<file path="config.mk">
export PLATFORM = asap7
export DESIGN_NAME = branch_resolver_unit_flat
export DESIGN_NICKNAME = d
export VERILOG_FILES = /design/src/rtl/branch_resolver_unit_if.sv /design/src/rtl/branch_resolver_unit.sv /design/src/flat_wrapper.sv
export SDC_FILE = /design/constraint.sdc
export NUM_CORES = 1
export LEC_CHECK = 0
export BUFFER_PORTS_ARGS = -buffer_cell BUFx2_ASAP7_75t_R
export CORE_MARGIN = 1.5
export CORE_UTILIZATION = 40
export CORNER = TC
export DETAILED_ROUTE_END_ITERATION = 12
export MAX_ROUTING_LAYER = M5
export SLEW_MARGIN = 20
export SYNTH_ARGS = -nofsm -noshare
export SYNTH_HDL_FRONTEND = slang
export SYNTH_SLANG_ARGS = --single-unit
</file>
<file path="constraint.sdc">
# times in ps, capacitances in fF
create_clock -name clk_in -period 1290 [get_ports clk_in]
set_clock_uncertainty 15 [all_clocks]
set_input_delay 64.5 -clock clk_in [delete_from_list [all_inputs] [get_ports clk_in]]
set_output_delay 64.5 -clock clk_in [all_outputs]
set_load 1 [all_outputs]
</file>
<file path="src/rtl/branch_resolver_unit_if.sv">
// Issue-side and PC-mux-side signal bundle for the branch resolver, plus the
// fetch BHT lookup port and statistics outputs.
interface branch_resolver_unit_if #(
   parameter int unsigned DATA_WIDTH = 32,
   parameter int unsigned ADDR_WIDTH = 32,
   parameter int unsigned CNT_WIDTH  = 16
);
   // issue side
   logic                  valid_in;
   logic                  ready_out;
   logic [ADDR_WIDTH-1:0] pc_in;
   logic [DATA_WIDTH-1:0] rs1_data_in;
   logic [DATA_WIDTH-1:0] rs2_data_in;
   logic [ADDR_WIDTH-1:0] imm_in;
   logic [2:0]            sel_in;
   logic [3:0]            uop_in;
   logic                  pred_taken_in;

   // result side
   logic                  valid_out;
   logic                  ready_in;
   logic [1:0]            pc_mux_sel_out;
   logic [ADDR_WIDTH-1:0] target_out;
   logic [ADDR_WIDTH-1:0] link_out;
   logic                  mispredict_out;

   // fetch lookup and statistics
   logic [ADDR_WIDTH-1:0] bht_pc_in;
   logic                  bht_taken_out;
   logic [CNT_WIDTH-1:0]  branch_cnt_out;
   logic [CNT_WIDTH-1:0]  mispredict_cnt_out;

   modport master (
      output valid_in, pc_in, rs1_data_in, rs2_data_in, imm_in, sel_in, uop_in,
             pred_taken_in, ready_in, bht_pc_in,
      input  ready_out, valid_out, pc_mux_sel_out, target_out, link_out,
             mispredict_out, bht_taken_out, branch_cnt_out, mispredict_cnt_out
   );

   modport slave (
      input  valid_in, pc_in, rs1_data_in, rs2_data_in, imm_in, sel_in, uop_in,
             pred_taken_in, ready_in, bht_pc_in,
      output ready_out, valid_out, pc_mux_sel_out, target_out, link_out,
             mispredict_out, bht_taken_out, branch_cnt_out, mispredict_cnt_out
   );
endinterface

</file>
<file path="src/rtl/branch_resolver_unit.sv">
// Registered RV32I branch/jump resolver with misprediction flagging, a 2-bit
// counter BHT read combinationally by fetch, and saturating statistics.
module branch_resolver_unit #(
   parameter int unsigned DATA_WIDTH  = 32,
   parameter int unsigned ADDR_WIDTH  = 32,
   parameter int unsigned BHT_ENTRIES = 16,
   parameter int unsigned CNT_WIDTH   = 16
) (
   input logic                    clk_in,
   input logic                    rst_n_in,
   branch_resolver_unit_if.slave  brif
);

   localparam int unsigned IDX_W = $clog2(BHT_ENTRIES);

   localparam logic [2:0] SEL_BRU   = 3'b011;
   localparam logic [3:0] UOP_BEQ   = 4'b0000;
   localparam logic [3:0] UOP_BNE   = 4'b0001;
   localparam logic [3:0] UOP_BLT   = 4'b0100;
   localparam logic [3:0] UOP_BGE   = 4'b0101;
   localparam logic [3:0] UOP_BLTU  = 4'b0110;
   localparam logic [3:0] UOP_BGEU  = 4'b0111;
   localparam logic [3:0] UOP_JAL   = 4'b1000;
   localparam logic [3:0] UOP_JALR  = 4'b1001;
   localparam logic [1:0] MUX_TAKEN = 2'b01;
   localparam logic [1:0] MUX_SEQ   = 2'b10;
   localparam logic [1:0] CTR_INIT  = 2'b01;

   logic                  valid_q, valid_d;
   logic [1:0]            sel_q, sel_d;
   logic [ADDR_WIDTH-1:0] target_q, target_d;
   logic [ADDR_WIDTH-1:0] link_q, link_d;
   logic                  mispred_q, mispred_d;
   logic [CNT_WIDTH-1:0]  branch_cnt_q, branch_cnt_d;
   logic [CNT_WIDTH-1:0]  mispred_cnt_q, mispred_cnt_d;
   logic [1:0]            bht_q [BHT_ENTRIES];
   logic [1:0]            bht_d [BHT_ENTRIES];

   logic                  ready_c;
   logic                  accept_c;
   logic                  is_cond_c;
   logic                  is_jump_c;
   logic                  is_jalr_c;
   logic                  taken_c;
   logic                  mispred_c;
   logic                  lt_s_c;
   logic                  lt_u_c;
   logic                  eq_c;
   logic [ADDR_WIDTH-1:0] seq_pc_c;
   logic [ADDR_WIDTH-1:0] br_tgt_c;
   logic [ADDR_WIDTH-1:0] jalr_tgt_c;
   logic [IDX_W-1:0]      upd_idx_c;
   logic [IDX_W-1:0]      look_idx_c;
   logic                  unused_bits;

   assign ready_c    = !valid_q || brif.ready_in;
   assign accept_c   = brif.valid_in && ready_c;
   assign eq_c       = (brif.rs1_data_in == brif.rs2_data_in);
   assign lt_s_c     = ($signed(brif.rs1_data_in) < $signed(brif.rs2_data_in));
   assign lt_u_c     = (brif.rs1_data_in < brif.rs2_data_in);
   assign seq_pc_c   = brif.pc_in + ADDR_WIDTH'(4);
   assign br_tgt_c   = brif.pc_in + brif.imm_in;
   assign jalr_tgt_c = (brif.rs1_data_in[ADDR_WIDTH-1:0] + brif.imm_in) & ~ADDR_WIDTH'(1);
   assign upd_idx_c  = brif.pc_in[IDX_W+1:2];
   assign look_idx_c = brif.bht_pc_in[IDX_W+1:2];
   assign mispred_c  = taken_c ^ brif.pred_taken_in;
   assign unused_bits = ^{brif.bht_pc_in[ADDR_WIDTH-1:IDX_W+2], brif.bht_pc_in[1:0]};

   // uOP decode; anything outside the branch unit or unknown resolves not-taken
   always_comb begin
      is_cond_c = 1'b0;
      is_jump_c = 1'b0;
      is_jalr_c = 1'b0;
      taken_c   = 1'b0;
      if (brif.sel_in == SEL_BRU) begin
         case (brif.uop_in)
            UOP_BEQ:  begin is_cond_c = 1'b1; taken_c = eq_c;    end
            UOP_BNE:  begin is_cond_c = 1'b1; taken_c = !eq_c;   end
            UOP_BLT:  begin is_cond_c = 1'b1; taken_c = lt_s_c;  end
            UOP_BGE:  begin is_cond_c = 1'b1; taken_c = !lt_s_c; end
            UOP_BLTU: begin is_cond_c = 1'b1; taken_c = lt_u_c;  end
            UOP_BGEU: begin is_cond_c = 1'b1; taken_c = !lt_u_c; end
            UOP_JAL:  begin is_jump_c = 1'b1; taken_c = 1'b1;    end
            UOP_JALR: begin is_jump_c = 1'b1; is_jalr_c = 1'b1; taken_c = 1'b1; end
            default:  ;
         endcase
      end
   end

   // next-state: result register, statistics and BHT all advance only on accept
   always_comb begin
      valid_d       = valid_q;
      sel_d         = sel_q;
      target_d      = target_q;
      link_d        = link_q;
      mispred_d     = mispred_q;
      branch_cnt_d  = branch_cnt_q;
      mispred_cnt_d = mispred_cnt_q;
      bht_d         = bht_q;
      if (ready_c) begin
         valid_d = brif.valid_in;
      end
      if (accept_c) begin
         sel_d     = taken_c ? MUX_TAKEN : MUX_SEQ;
         target_d  = !taken_c ? seq_pc_c : (is_jalr_c ? jalr_tgt_c : br_tgt_c);
         link_d    = is_jump_c ? seq_pc_c : '0;
         mispred_d = mispred_c;
         if (is_cond_c && (branch_cnt_q != '1)) begin
            branch_cnt_d = branch_cnt_q + CNT_WIDTH'(1);
         end
         if (mispred_c && (mispred_cnt_q != '1)) begin
            mispred_cnt_d = mispred_cnt_q + CNT_WIDTH'(1);
         end
         if (is_cond_c) begin
            if (taken_c && (bht_q[upd_idx_c] != 2'b11)) begin
               bht_d[upd_idx_c] = bht_q[upd_idx_c] + 2'd1;
            end else if (!taken_c && (bht_q[upd_idx_c] != 2'b00)) begin
               bht_d[upd_idx_c] = bht_q[upd_idx_c] - 2'd1;
            end
         end
      end
   end

   always_ff @(posedge clk_in or negedge rst_n_in) begin
      if (!rst_n_in) begin
         valid_q       <= 1'b0;
         sel_q         <= MUX_SEQ;
         target_q      <= '0;
         link_q        <= '0;
         mispred_q     <= 1'b0;
         branch_cnt_q  <= '0;
         mispred_cnt_q <= '0;
         for (int unsigned i = 0; i < BHT_ENTRIES; i++) begin
            bht_q[i] <= CTR_INIT;
         end
      end else begin
         valid_q       <= valid_d;
         sel_q         <= sel_d;
         target_q      <= target_d;
         link_q        <= link_d;
         mispred_q     <= mispred_d;
         branch_cnt_q  <= branch_cnt_d;
         mispred_cnt_q <= mispred_cnt_d;
         bht_q         <= bht_d;
      end
   end

   assign brif.ready_out          = ready_c;
   assign brif.valid_out          = valid_q;
   assign brif.pc_mux_sel_out     = sel_q;
   assign brif.target_out         = target_q;
   assign brif.link_out           = link_q;
   assign brif.mispredict_out     = mispred_q;
   assign brif.branch_cnt_out     = branch_cnt_q;
   assign brif.mispredict_cnt_out = mispred_cnt_q;
   // lookup sees the pre-update array; no same-cycle bypass
   assign brif.bht_taken_out      = bht_q[look_idx_c][1];

endmodule

</file>
<file path="src/flat_wrapper.sv">
// flat-port wrapper written by rule: the top's interface ports become plain ports
module branch_resolver_unit_flat 
#(
   parameter int unsigned DATA_WIDTH  = 32,
   parameter int unsigned ADDR_WIDTH  = 32,
   parameter int unsigned BHT_ENTRIES = 16,
   parameter int unsigned CNT_WIDTH   = 16
)
  (clk_in, rst_n_in, brif_valid_in, brif_pc_in, brif_rs1_data_in, brif_rs2_data_in, brif_imm_in, brif_sel_in, brif_uop_in, brif_pred_taken_in, brif_ready_in, brif_bht_pc_in, brif_ready_out, brif_valid_out, brif_pc_mux_sel_out, brif_target_out, brif_link_out, brif_mispredict_out, brif_bht_taken_out, brif_branch_cnt_out, brif_mispredict_cnt_out);
  branch_resolver_unit_if #(.DATA_WIDTH(DATA_WIDTH), .ADDR_WIDTH(ADDR_WIDTH), .CNT_WIDTH(CNT_WIDTH)) brif_i ();
  input logic clk_in;
  input logic rst_n_in;
  input wire logic [$bits(brif_i.valid_in)-1:0] brif_valid_in;
  input wire logic [$bits(brif_i.pc_in)-1:0] brif_pc_in;
  input wire logic [$bits(brif_i.rs1_data_in)-1:0] brif_rs1_data_in;
  input wire logic [$bits(brif_i.rs2_data_in)-1:0] brif_rs2_data_in;
  input wire logic [$bits(brif_i.imm_in)-1:0] brif_imm_in;
  input wire logic [$bits(brif_i.sel_in)-1:0] brif_sel_in;
  input wire logic [$bits(brif_i.uop_in)-1:0] brif_uop_in;
  input wire logic [$bits(brif_i.pred_taken_in)-1:0] brif_pred_taken_in;
  input wire logic [$bits(brif_i.ready_in)-1:0] brif_ready_in;
  input wire logic [$bits(brif_i.bht_pc_in)-1:0] brif_bht_pc_in;
  output wire logic [$bits(brif_i.ready_out)-1:0] brif_ready_out;
  output wire logic [$bits(brif_i.valid_out)-1:0] brif_valid_out;
  output wire logic [$bits(brif_i.pc_mux_sel_out)-1:0] brif_pc_mux_sel_out;
  output wire logic [$bits(brif_i.target_out)-1:0] brif_target_out;
  output wire logic [$bits(brif_i.link_out)-1:0] brif_link_out;
  output wire logic [$bits(brif_i.mispredict_out)-1:0] brif_mispredict_out;
  output wire logic [$bits(brif_i.bht_taken_out)-1:0] brif_bht_taken_out;
  output wire logic [$bits(brif_i.branch_cnt_out)-1:0] brif_branch_cnt_out;
  output wire logic [$bits(brif_i.mispredict_cnt_out)-1:0] brif_mispredict_cnt_out;
  assign brif_i.valid_in = brif_valid_in;
  assign brif_i.pc_in = brif_pc_in;
  assign brif_i.rs1_data_in = brif_rs1_data_in;
  assign brif_i.rs2_data_in = brif_rs2_data_in;
  assign brif_i.imm_in = brif_imm_in;
  assign brif_i.sel_in = brif_sel_in;
  assign brif_i.uop_in = brif_uop_in;
  assign brif_i.pred_taken_in = brif_pred_taken_in;
  assign brif_i.ready_in = brif_ready_in;
  assign brif_i.bht_pc_in = brif_bht_pc_in;
  assign brif_ready_out = brif_i.ready_out;
  assign brif_valid_out = brif_i.valid_out;
  assign brif_pc_mux_sel_out = brif_i.pc_mux_sel_out;
  assign brif_target_out = brif_i.target_out;
  assign brif_link_out = brif_i.link_out;
  assign brif_mispredict_out = brif_i.mispredict_out;
  assign brif_bht_taken_out = brif_i.bht_taken_out;
  assign brif_branch_cnt_out = brif_i.branch_cnt_out;
  assign brif_mispredict_cnt_out = brif_i.mispredict_cnt_out;
  branch_resolver_unit #(.DATA_WIDTH(DATA_WIDTH), .ADDR_WIDTH(ADDR_WIDTH), .BHT_ENTRIES(BHT_ENTRIES), .CNT_WIDTH(CNT_WIDTH)) u_core (.clk_in(clk_in), .rst_n_in(rst_n_in), .brif(brif_i));
endmodule
</file>
==> results of run 1 <==
## metal layers
metal / wire, um / vias up
M4: 380 / 177
M5: 234 / 0
M6: 0 / 0
M1: - / 5599
M2: 1972 / 8168
M7: 0 / -
M3: 2296 / 737
## where the power goes
| group | internal, W | switching, W |
|---|---|---|
| combinational | 0.0000859 | 0.0000765 |
| sequential | 0.0000980 | 0.00000690 |
| clock | 0.000108 | 0.0000539 |
| total | 0.000292 | 0.000137 |
## per-stage QoR
step	setup WS [ps]	hold WS (ps)	area [um^2]
global route	637.8	0.6984	221.3
CTS	656.4	1.917	221.0
finish	658.0	3.122	221.3
detailed placement	582.0	42.11	213.9
global placement	584.5	42.12	213.9
floorplan	755.4	22.83	199.8
## how the worst min path moves through the flow
| stage | startpoint | end |
|---|---|---|
| CTS | brif_pc_in[0] | u_core.brif.link_out[0] |
| floorplan | rst_n_in | u_core.bht_q[0] |
| global placement | u_core.brif.mispredict_out | u_core.brif.mispredict_out |
| detailed placement | u_core.brif.mispredict_out | u_core.brif.mispredict_out |
| global route | brif_pc_in[0] | u_core.brif.link_out[0] |
| finish | rst_n_in | u_core.brif.branch_cnt_out[2] |
## registers in the layout (all words and copies together), names as in the netlist
register and flops:
u_core.bht_q 32, u_core.brif.branch_cnt_out 16, u_core.brif.link_out 32, u_core.brif.mispredict_cnt_out 16, u_core.brif.mispredict_out 1, u_core.brif.pc_mux_sel_out 2
u_core.brif.target_out 32, u_core.brif.valid_out 1
## worst max-delay path: stages
cell	delay, ps
BUFx2	27
XNOR2x1	26
OA211x2	41
AO221x1	32
AO222x2	41
OA21x2	25
AO21x1	33
OR3x1	36
NAND2x1	19
OA21x2	65
AND2x2	84
AOI21x1	71
OR5x1	62
XNOR2x2	31
## cell type report
cell class / instances / area (um^2)
Tie cell: 132 / 5.774
Fill cell: 2659 / 259.4
Clock buffer: 27 / 6.736
Timing Repair Buffer: 253 / 18.74
Clock inverter: 2 / 0.1604
Inverter: 188 / 8.223
Multi-Input combinational cell: 1090 / 126.9
Tap cell: 162 / 4.724
Sequential cell: 132 / 50.04
## logic make-up after synthesis
| kind of cell | Yosys count |
|---|---|
| AND/OR/NAND/NOR | 438 |
| AO/OA/AOI/OAI | 371 |
| buffers and inverters | 301 |
| XOR/XNOR | 216 |
| flip-flops | 132 |
| adder cells (fa/ha/maj) | 65 |
| other | 1 |
## Yosys cell counts, types with 5 or more instances
cell / instances
AND2x2: 143
AND3x1: 61
AND4x1: 33
AND5x1: 10
AO21x1: 135
AO221x1: 17
AO222x2: 5
AO22x1: 24
AO31x2: 11
AO32x1: 11
AOI21x1: 20
BUFx2: 95
BUFx3: 10
DFFASRHQNx1: 132
INVx1: 188
MAJx2: 62
NAND2x1: 61
NAND3x1: 7
NOR2x1: 13
OA211x2: 42
OA21x2: 29
OAI21x1: 31
OAI22x1: 27
OR2x2: 34
OR3x1: 46
OR4x1: 21
OR5x1: 5
XNOR2x1: 10
XNOR2x2: 110
XOR2x2: 95
==> impl_metrics.ini, run 1 <==
[status]
status = finished clean

[sta]
relSlewSlack = 0.3847
period_needed_ps = 632.0
setup_violations = 0
max_freq_mhz = 1582
tightestPinTransition_ps = 196.9
min_period_over_period = 0.4899
tns_ps = 0
drv_slew = 0
grt_setup_unrepaired = no
hold_violations = 0

[final_layout]
nNetsFinal = 1989
antenna_cells = 0
final_util = 0.4604
area_growth_pct = 14.04
layout_common_cells = BUFx2 (250), INVx1 (188), AND2x2 (143), AO21x1 (135)
final_common_cell = BUFx2
final_cells = 1986
drive_gt1_frac = 0.4550

[synth]
yosys_warnings = 1
synthCells = 1524
synth_top_area_frac = 0.2579
synth_compound_area_frac = 0.2220
syn_area_um2 = 194.0
synth_comb_area_leader = compound AO/OA/AOI/OAI gates
synth-seq-cells = 132
synth-adder-area-share = 0.04508
yosysSeqAreaShare = 0.2579
avgSynthCellArea_um2 = 0.1273
synthArstFlopShare = 1.000
synthSimpleGateAreaFrac = 0.2075
synthXorXnorAreaFrac = 0.1794
synth-main-ff-cell = DFFASRHQNx1
yosys.cell_types.count = 45
synth_area_leaders = DFFASRHQNx1 (26%), XNOR2x2 (9.1%), XOR2x2 (7.9%)
synth_top_area_cell = DFFASRHQNx1

[global_routing]
gr-usage-m3 = 0.1834
grt_usage = 0.1201
grt_pass1_wl_mm = 7.261
grt_pass1_vias = 13430
use_m2 = 0.2141
grt_max_degree = 76
gr-usage-m4 = 0.02341
grt.overflow.total = 0
grt.busiest_layer = M2

[clock_tree]
htree_levels = 4
cts_setup_buffers = 0
cts_resized = 0
clk_pin_slew_ps = 12
cts_root_buffer = BUFx8
numClockSinks = 132
numCtsBuffers = 17
cts_tree = built
cts_hold_buffers = 2
clockBufferDepth = 2
worstSkewPairLatency_ps = 81

[power]
p_leak_nw = 167.4
power_density_mw_per_mm2 = 1941
vdd_drop_max_v = 0.002230
power.total_w = 0.0004295

[detailed_routing]
wl_mm = 4.884
wl_per_cell_um = 2.459
postRouteAntennaNets = 0
dr_total_vias = 14680
firstDrtPassIters = 4
drc = 0
first_iter_violations = 290
viasPerCell = 7.392

[job]
maxCapViolCount = 0

[critical_path]
endpoint = u_core.brif.mispredict_cnt_out[11]
reg2reg_to = u_core.brif.branch_cnt_out[14]
timing.rr.start = u_core.brif.valid_out
r2r_setup_slack_ps = 736
path_class = in2reg
cp-start-kind = input pin
crit_arrival_ps = 669
worstSetupStartpoint = brif_rs1_data_in[18]
required_ps = 1327
worst_r2r_path_depth = 11
end_kind = flop
worstPathMaxFanout = 31

[place]
portBuffers = 245
gp_congestion = 0.6439
hpwl_mm = 4.015
place_inst = 1953

[die]
pin_count = 274
row_count = 81
initial_core_util = 0.4037
fp.dieArea_um2 = 626.3
core_area_um2 = 480.7
die_h_um = 25.03
die_w_um = 25.03

[worst_hold_path]
hold_class = in2async
Note: power is estimated with default switching activity, not from simulation.
==> run 2: changes to the inputs <==
==> constraint.sdc (replaced) <==
# times in ps, capacitances in fF
create_clock -name clk_in -period 510 [get_ports clk_in]
set_clock_uncertainty 15 [all_clocks]
set_input_delay 25.5 -clock clk_in [delete_from_list [all_inputs] [get_ports clk_in]]
set_output_delay 25.5 -clock clk_in [all_outputs]
set_load 1 [all_outputs]
==> run 2 against run 1 <==
Clock power grew to 2.6 times the previous value. Non-clock buffer count is 161 higher. Sequential share of layout area is 1.3 points lower. Clock-buffer cell count is 1 lower. Critical path type unchanged. Highest routed layer unchanged. Wire length is 3.2% higher.
==> impl_metrics.ini, run 2 (synthesized netlist as in run 1, its figures left out) <==
[detailed_routing]
wl_m2_mm = 1.997
wl_m3_mm = 2.422
firstDrtPassIters = 4
first_iter_violations = 316
dr_total_vias = 15330
postRouteAntennaNets = 0
viasPerCell = 7.132
route.m4.wl_um = 389
wl_per_cell_um = 2.343
wl_mm = 5.038
drc = 0

[job]
maxCapViolCount = 0

[place]
gp_congestion = 0.6207
portBuffers = 245
hpwl_mm = 4.169
place_inst = 2041
placed_cell_area_um2 = 221.9
dpl_worst_slack_ps = -24.73

[clock_tree]
numClockSinks = 132
worstSkewPairLatency_ps = 79
htree_levels = 4
numCtsBuffers = 17
cts_resized = 0
cts_root_buffer = BUFx8
cts_tree = built
clk_pin_slew_ps = 12
cts_setup_buffers = 0
clockBufferDepth = 2

[critical_path]
worstPathMaxFanout = 4
cp_slowest_cell = OR3x1
worst_r2r_path_depth = 8
worstSetupStartpoint = brif_imm_in[0]
worstPathCellList = BUFx2 -> AND2x2 -> FAx1 -> INVx1 -> FAx1 -> INVx1 -> MAJx2 -> MAJx2 -> AND5x1 -> OR3x1 -> AO21x1 -> OA21x2 -> AO21x1 -> AO21x1 -> XOR2x2 -> AO21x1 -> XOR2x2 -> AO21x1
crit_top_cell = AO21x1
endpoint = u_core.brif.target_out[29]
crit_arrival_ps = 494
cp_top_family = compound AO/OA/AOI/OAI gates
end_kind = flop
r2r_setup_slack_ps = 54
reg2reg_to = u_core.brif.mispredict_cnt_out[8]
cp.depth = 18
path_class = in2reg
required_ps = 548
path_buf_inv = 3
timing.rr.start = u_core.brif.mispredict_cnt_out[1]
cp-start-kind = input pin
critPathMaxStageDelay_ps = 34

[sta]
period_needed_ps = 456.3
drv_slew = 0
hold_violations = 0
relSlewSlack = 0.3947
layout_setup_ws_ps = 53.70
tightestPinTransition_ps = 193.7
grt_setup_unrepaired = no
max_freq_mhz = 2192
min_period_over_period = 0.8947
setup_violations = 0

[die]
die_w_um = 25.03
core_area_um2 = 480.7
initial_core_util = 0.4037
die_h_um = 25.03
fp.dieArea_um2 = 626.3
row_count = 81
pin_count = 274

[final_layout]
final_util = 0.4886
final_cells = 2150
antenna_cells = 0
nNetsFinal = 2150
layout_common_cells = BUFx2 (322), INVx1 (188), AND2x2 (143), AO21x1 (135)
drive_gt1_frac = 0.5000
design_area_um2 = 234.9
area_growth_pct = 21.03
final_common_cell = BUFx2

[global_routing]
grt.overflow.total = 0
grt_usage = 0.1249
grt_pass1_vias = 14400
grt_pass1_wl_mm = 7.603
grt_max_degree = 62

[power]
power.total_w = 0.001130
power_density_mw_per_mm2 = 4811
vdd_drop_max_v = 0.004351
p_leak_nw = 183.8

[worst_hold_path]
hold_path.startpoint = brif_pc_in[1]
hold_class = in2reg

[status]
status = finished clean
==> run 2: cell types whose count changed in the layout (fill, tap and decap cells not counted), sizes merged <==
cell  before  now
INV      190  194
BUF      280  440
==> run 2: area by class of cell <==
| type | count | area (um^2) |
|---|---|---|
| Inverter | 188 | 8.223 |
| Multi-Input combinational cell | 1090 | 126.9 |
| Sequential cell | 132 | 50.04 |
| Clock buffer | 26 | 6.867 |
| Fill cell | 2671 | 245.8 |
| Tie cell | 132 | 5.774 |
| Clock inverter | 6 | 0.4374 |
| Tap cell | 162 | 4.724 |
| Timing Repair Buffer | 414 | 31.90 |
==> run 2: layer usage <==
| metal | vias to the layer above | track usage | share of wire |
|---|---|---|---|
| M4 | 167 | 0.02204 | 0.077 |
| M7 | - | - | 0 |
| M2 | 8464 | 0.2220 | 0.40 |
| M6 | 0 | - | 0 |
| M5 | 0 | 0.02921 | 0.045 |
| M1 | 5924 | - | - |
| M3 | 779 | 0.1938 | 0.48 |
==> run 2: what timing repair did <==
action	CTS	global route
setup endpoints to repair	0	0
hold buffers	77	0
hold endpoints to repair	96	0
==> run 2: worst min-delay path by stage <==
stage                     depth (start not counted)                  endpoint  slack (ps)
final                                             4   u_core.brif.link_out[1]           3
after global routing                              4  u_core.brif.link_out[13]           1
after CTS                                         4  u_core.brif.link_out[13]         0.1
after detailed placement                          1  u_core.brif.link_out[24]          42
after global placement                            1  u_core.brif.link_out[24]          42
after floorplan                                   0           u_core.bht_q[0]         -16
==> run 2: power breakdown <==
group	switching, W	total [W]	internal, W
registers	0.0000168	0.000265	0.000248
clock network	0.000140	0.000424	0.000284
logic	0.000202	0.000441	0.000239
total	0.000359	0.00113	0.000771
==> run 2: worst register-to-register path: stages (launching register included) <==
cell and delay (ps):
DFFASRHQNx1 68, OR4x1 49, OR3x1 40, OR4x1 50, OR4x1 47, OR3x1 42, NOR3x1 56, OR5x1 46
XNOR2x2 36
==> run 2: per-stage QoR <==
stage                     setup TNS, ps  hold WS, ps
final                                 0        2.533
after global routing                  0        1.445
after CTS                             0       0.1282
after detailed placement         -88.90        42.30
after global placement           -91.52        42.09
after floorplan                       0       -16.17
==> run 3: changes to the inputs <==
--- a/config.mk
+++ b/config.mk
@@ -5,7 +5,7 @@
 export SDC_FILE = /design/constraint.sdc
 export NUM_CORES = 1
 export LEC_CHECK = 0
-export BUFFER_PORTS_ARGS = -buffer_cell BUFx2_ASAP7_75t_R
+export BUFFER_PORTS_ARGS = -buffer_cell BUFx4_ASAP7_75t_R
 export CORE_MARGIN = 1.5
 export CORE_UTILIZATION = 40
 export CORNER = TC
==> run 3 against run 2 <==
Global-route usage is 0.17 points higher. Total power is 1.4% higher. Clock-buffer cell count is 4 lower. Combinational power is 6.1% higher. Sequential power hardly changed. Die area stayed put. Via count is 0.75% higher. Worst setup slack worse by 8.5 ps. Sequential share of layout area is 0.64 points lower. Critical path type unchanged.
==> impl_metrics.ini, run 3 (synthesized netlist as in run 1, its figures left out) <==
[critical_path]
end_kind = flop
required_ps = 549
worstPathMaxFanout = 4
crit_arrival_ps = 504
cp-start-kind = input pin
worst_r2r_path_depth = 8
path_class = in2reg

[global_routing]
grt_pass1_vias = 14290
grt_max_degree = 52
grt.overflow.total = 0
grt_usage = 0.1266
grt_pass1_wl_mm = 7.677

[place]
hpwl_mm = 4.180
dpl_worst_slack_ps = -34.92
portBuffers = 245
place_inst = 2031
gp_congestion = 0.6171
placed_cell_area_um2 = 228.3

[sta]
period_needed_ps = 464.7
tightestPinTransition_ps = 187.3
setup_violations = 0
min_period_over_period = 0.9113
finalHoldWorstSlack_ps = 4.192
relSlewSlack = 0.4146
max_freq_mhz = 2152
layout_setup_ws_ps = 45.25
grt_setup_unrepaired = no
hold_violations = 0
drv_slew = 0

[final_layout]
drive_gt1_frac = 0.5000
final_common_cell = BUFx4
design_area_um2 = 242.2
register_area_um2 = 50.04
antenna_cells = 0
multi_input_area_um2 = 126.9
nNetsFinal = 2150
layout_common_cells = BUFx4 (245), INVx1 (188), AND2x2 (143), AO21x1 (135)
area_growth_pct = 24.80
final_cells = 2150
fill_cells = 2653

[detailed_routing]
drc = 0
viasPerCell = 7.186
postRouteAntennaNets = 0
wl_mm = 5.105
wl_per_cell_um = 2.374
dr_total_vias = 15450
first_iter_violations = 274
firstDrtPassIters = 4

[clock_tree]
clk_pin_slew_ps = 13
numClockSinks = 132
worstSkewPairLatency_ps = 80
htree_levels = 4
cts_resized = 0
cts_tree = built
cts_setup_buffers = 0
cts_hold_buffers = 81
numCtsBuffers = 17
clockBufferDepth = 2
cts_root_buffer = BUFx8

[job]
maxCapViolCount = 0

[power]
p_leak_nw = 199.9
power_density_mw_per_mm2 = 4731
vdd_drop_max_v = 0.003050
power.total_w = 0.001146

[status]
status = finished clean

[die]
die_h_um = 25.03
die_w_um = 25.03
initial_core_util = 0.4037
row_count = 81
pin_count = 274
core_area_um2 = 480.7
fp.dieArea_um2 = 626.3

[worst_hold_path]
hold_class = in2reg
hold-path-cell-count = 5
[run 3: critical path, cell delays in order]
cell and delay, ps:
BUFx4 23, AND2x2 22, FAx1 20, INVx1 23, FAx1 31, INVx1 16, MAJx2 30, MAJx2 31
AND5x1 27, OR3x1 35, AO21x1 34, OA21x2 29, AO21x1 31, AO21x1 26, XOR2x2 27, AO21x1 21
XOR2x2 33, AO21x1 18
[run 3: report_power, final]
part / total [W] / internal, W / switching (W)
sequential: 0.000265 / 0.000248 / 0.0000171
combinational: 0.000468 / 0.000265 / 0.000202
clock: 0.000413 / 0.000263 / 0.000151
total: 0.00115 / 0.000776 / 0.000370
[run 3: path summary, 6_finish.rpt]
path | start | end | slack [ps]
min in group asynchronous | rst_n_in | u_core.bht_q[6] | 18
worst min register to register | u_core.brif.link_out[21] | u_core.brif.link_out[21] | 42
max in group asynchronous | rst_n_in | u_core.bht_q[25] | 323
worst max-delay path | brif_rs1_data_in[0] | u_core.brif.target_out[29] | 45
worst max register to register | u_core.brif.mispredict_cnt_out[1] | u_core.brif.mispredict_cnt_out[8] | 49
worst min-delay path | brif_imm_in[0] | u_core.brif.target_out[0] | 4
[run 3: per-stage QoR]
step                      utilization  setup TNS (ps)
after floorplan                     -               0
after CTS                      0.5018               0
final                          0.5038               0
after global placement         0.4750          -118.1
after detailed placement       0.4750          -137.4
after global routing           0.5038               0
[run 3: cell type report]
| class | count | area share |
|---|---|---|
| multi-input cells | 1090 | 0.5240 |
| flip-flops and latches | 132 | 0.2066 |
| repair buffers | 414 | 0.1632 |
| inverters | 188 | 0.03396 |
| clock buffers | 22 | 0.02547 |
| tie cells | 132 | 0.02384 |
| well taps | 162 | 0.01951 |
| clock inverters | 10 | 0.003492 |
[run 3: per-layer routing]
layer / up-vias / wire length, um / GRT usage
M3: 775 / 2467 / 0.1979
M1: 5922 / - / -
M5: 0 / 231 / 0.02979
M2: 8579 / 2001 / 0.2224
M7: - / 0 / -
M6: 0 / 0 / -
M4: 173 / 405 / 0.02334
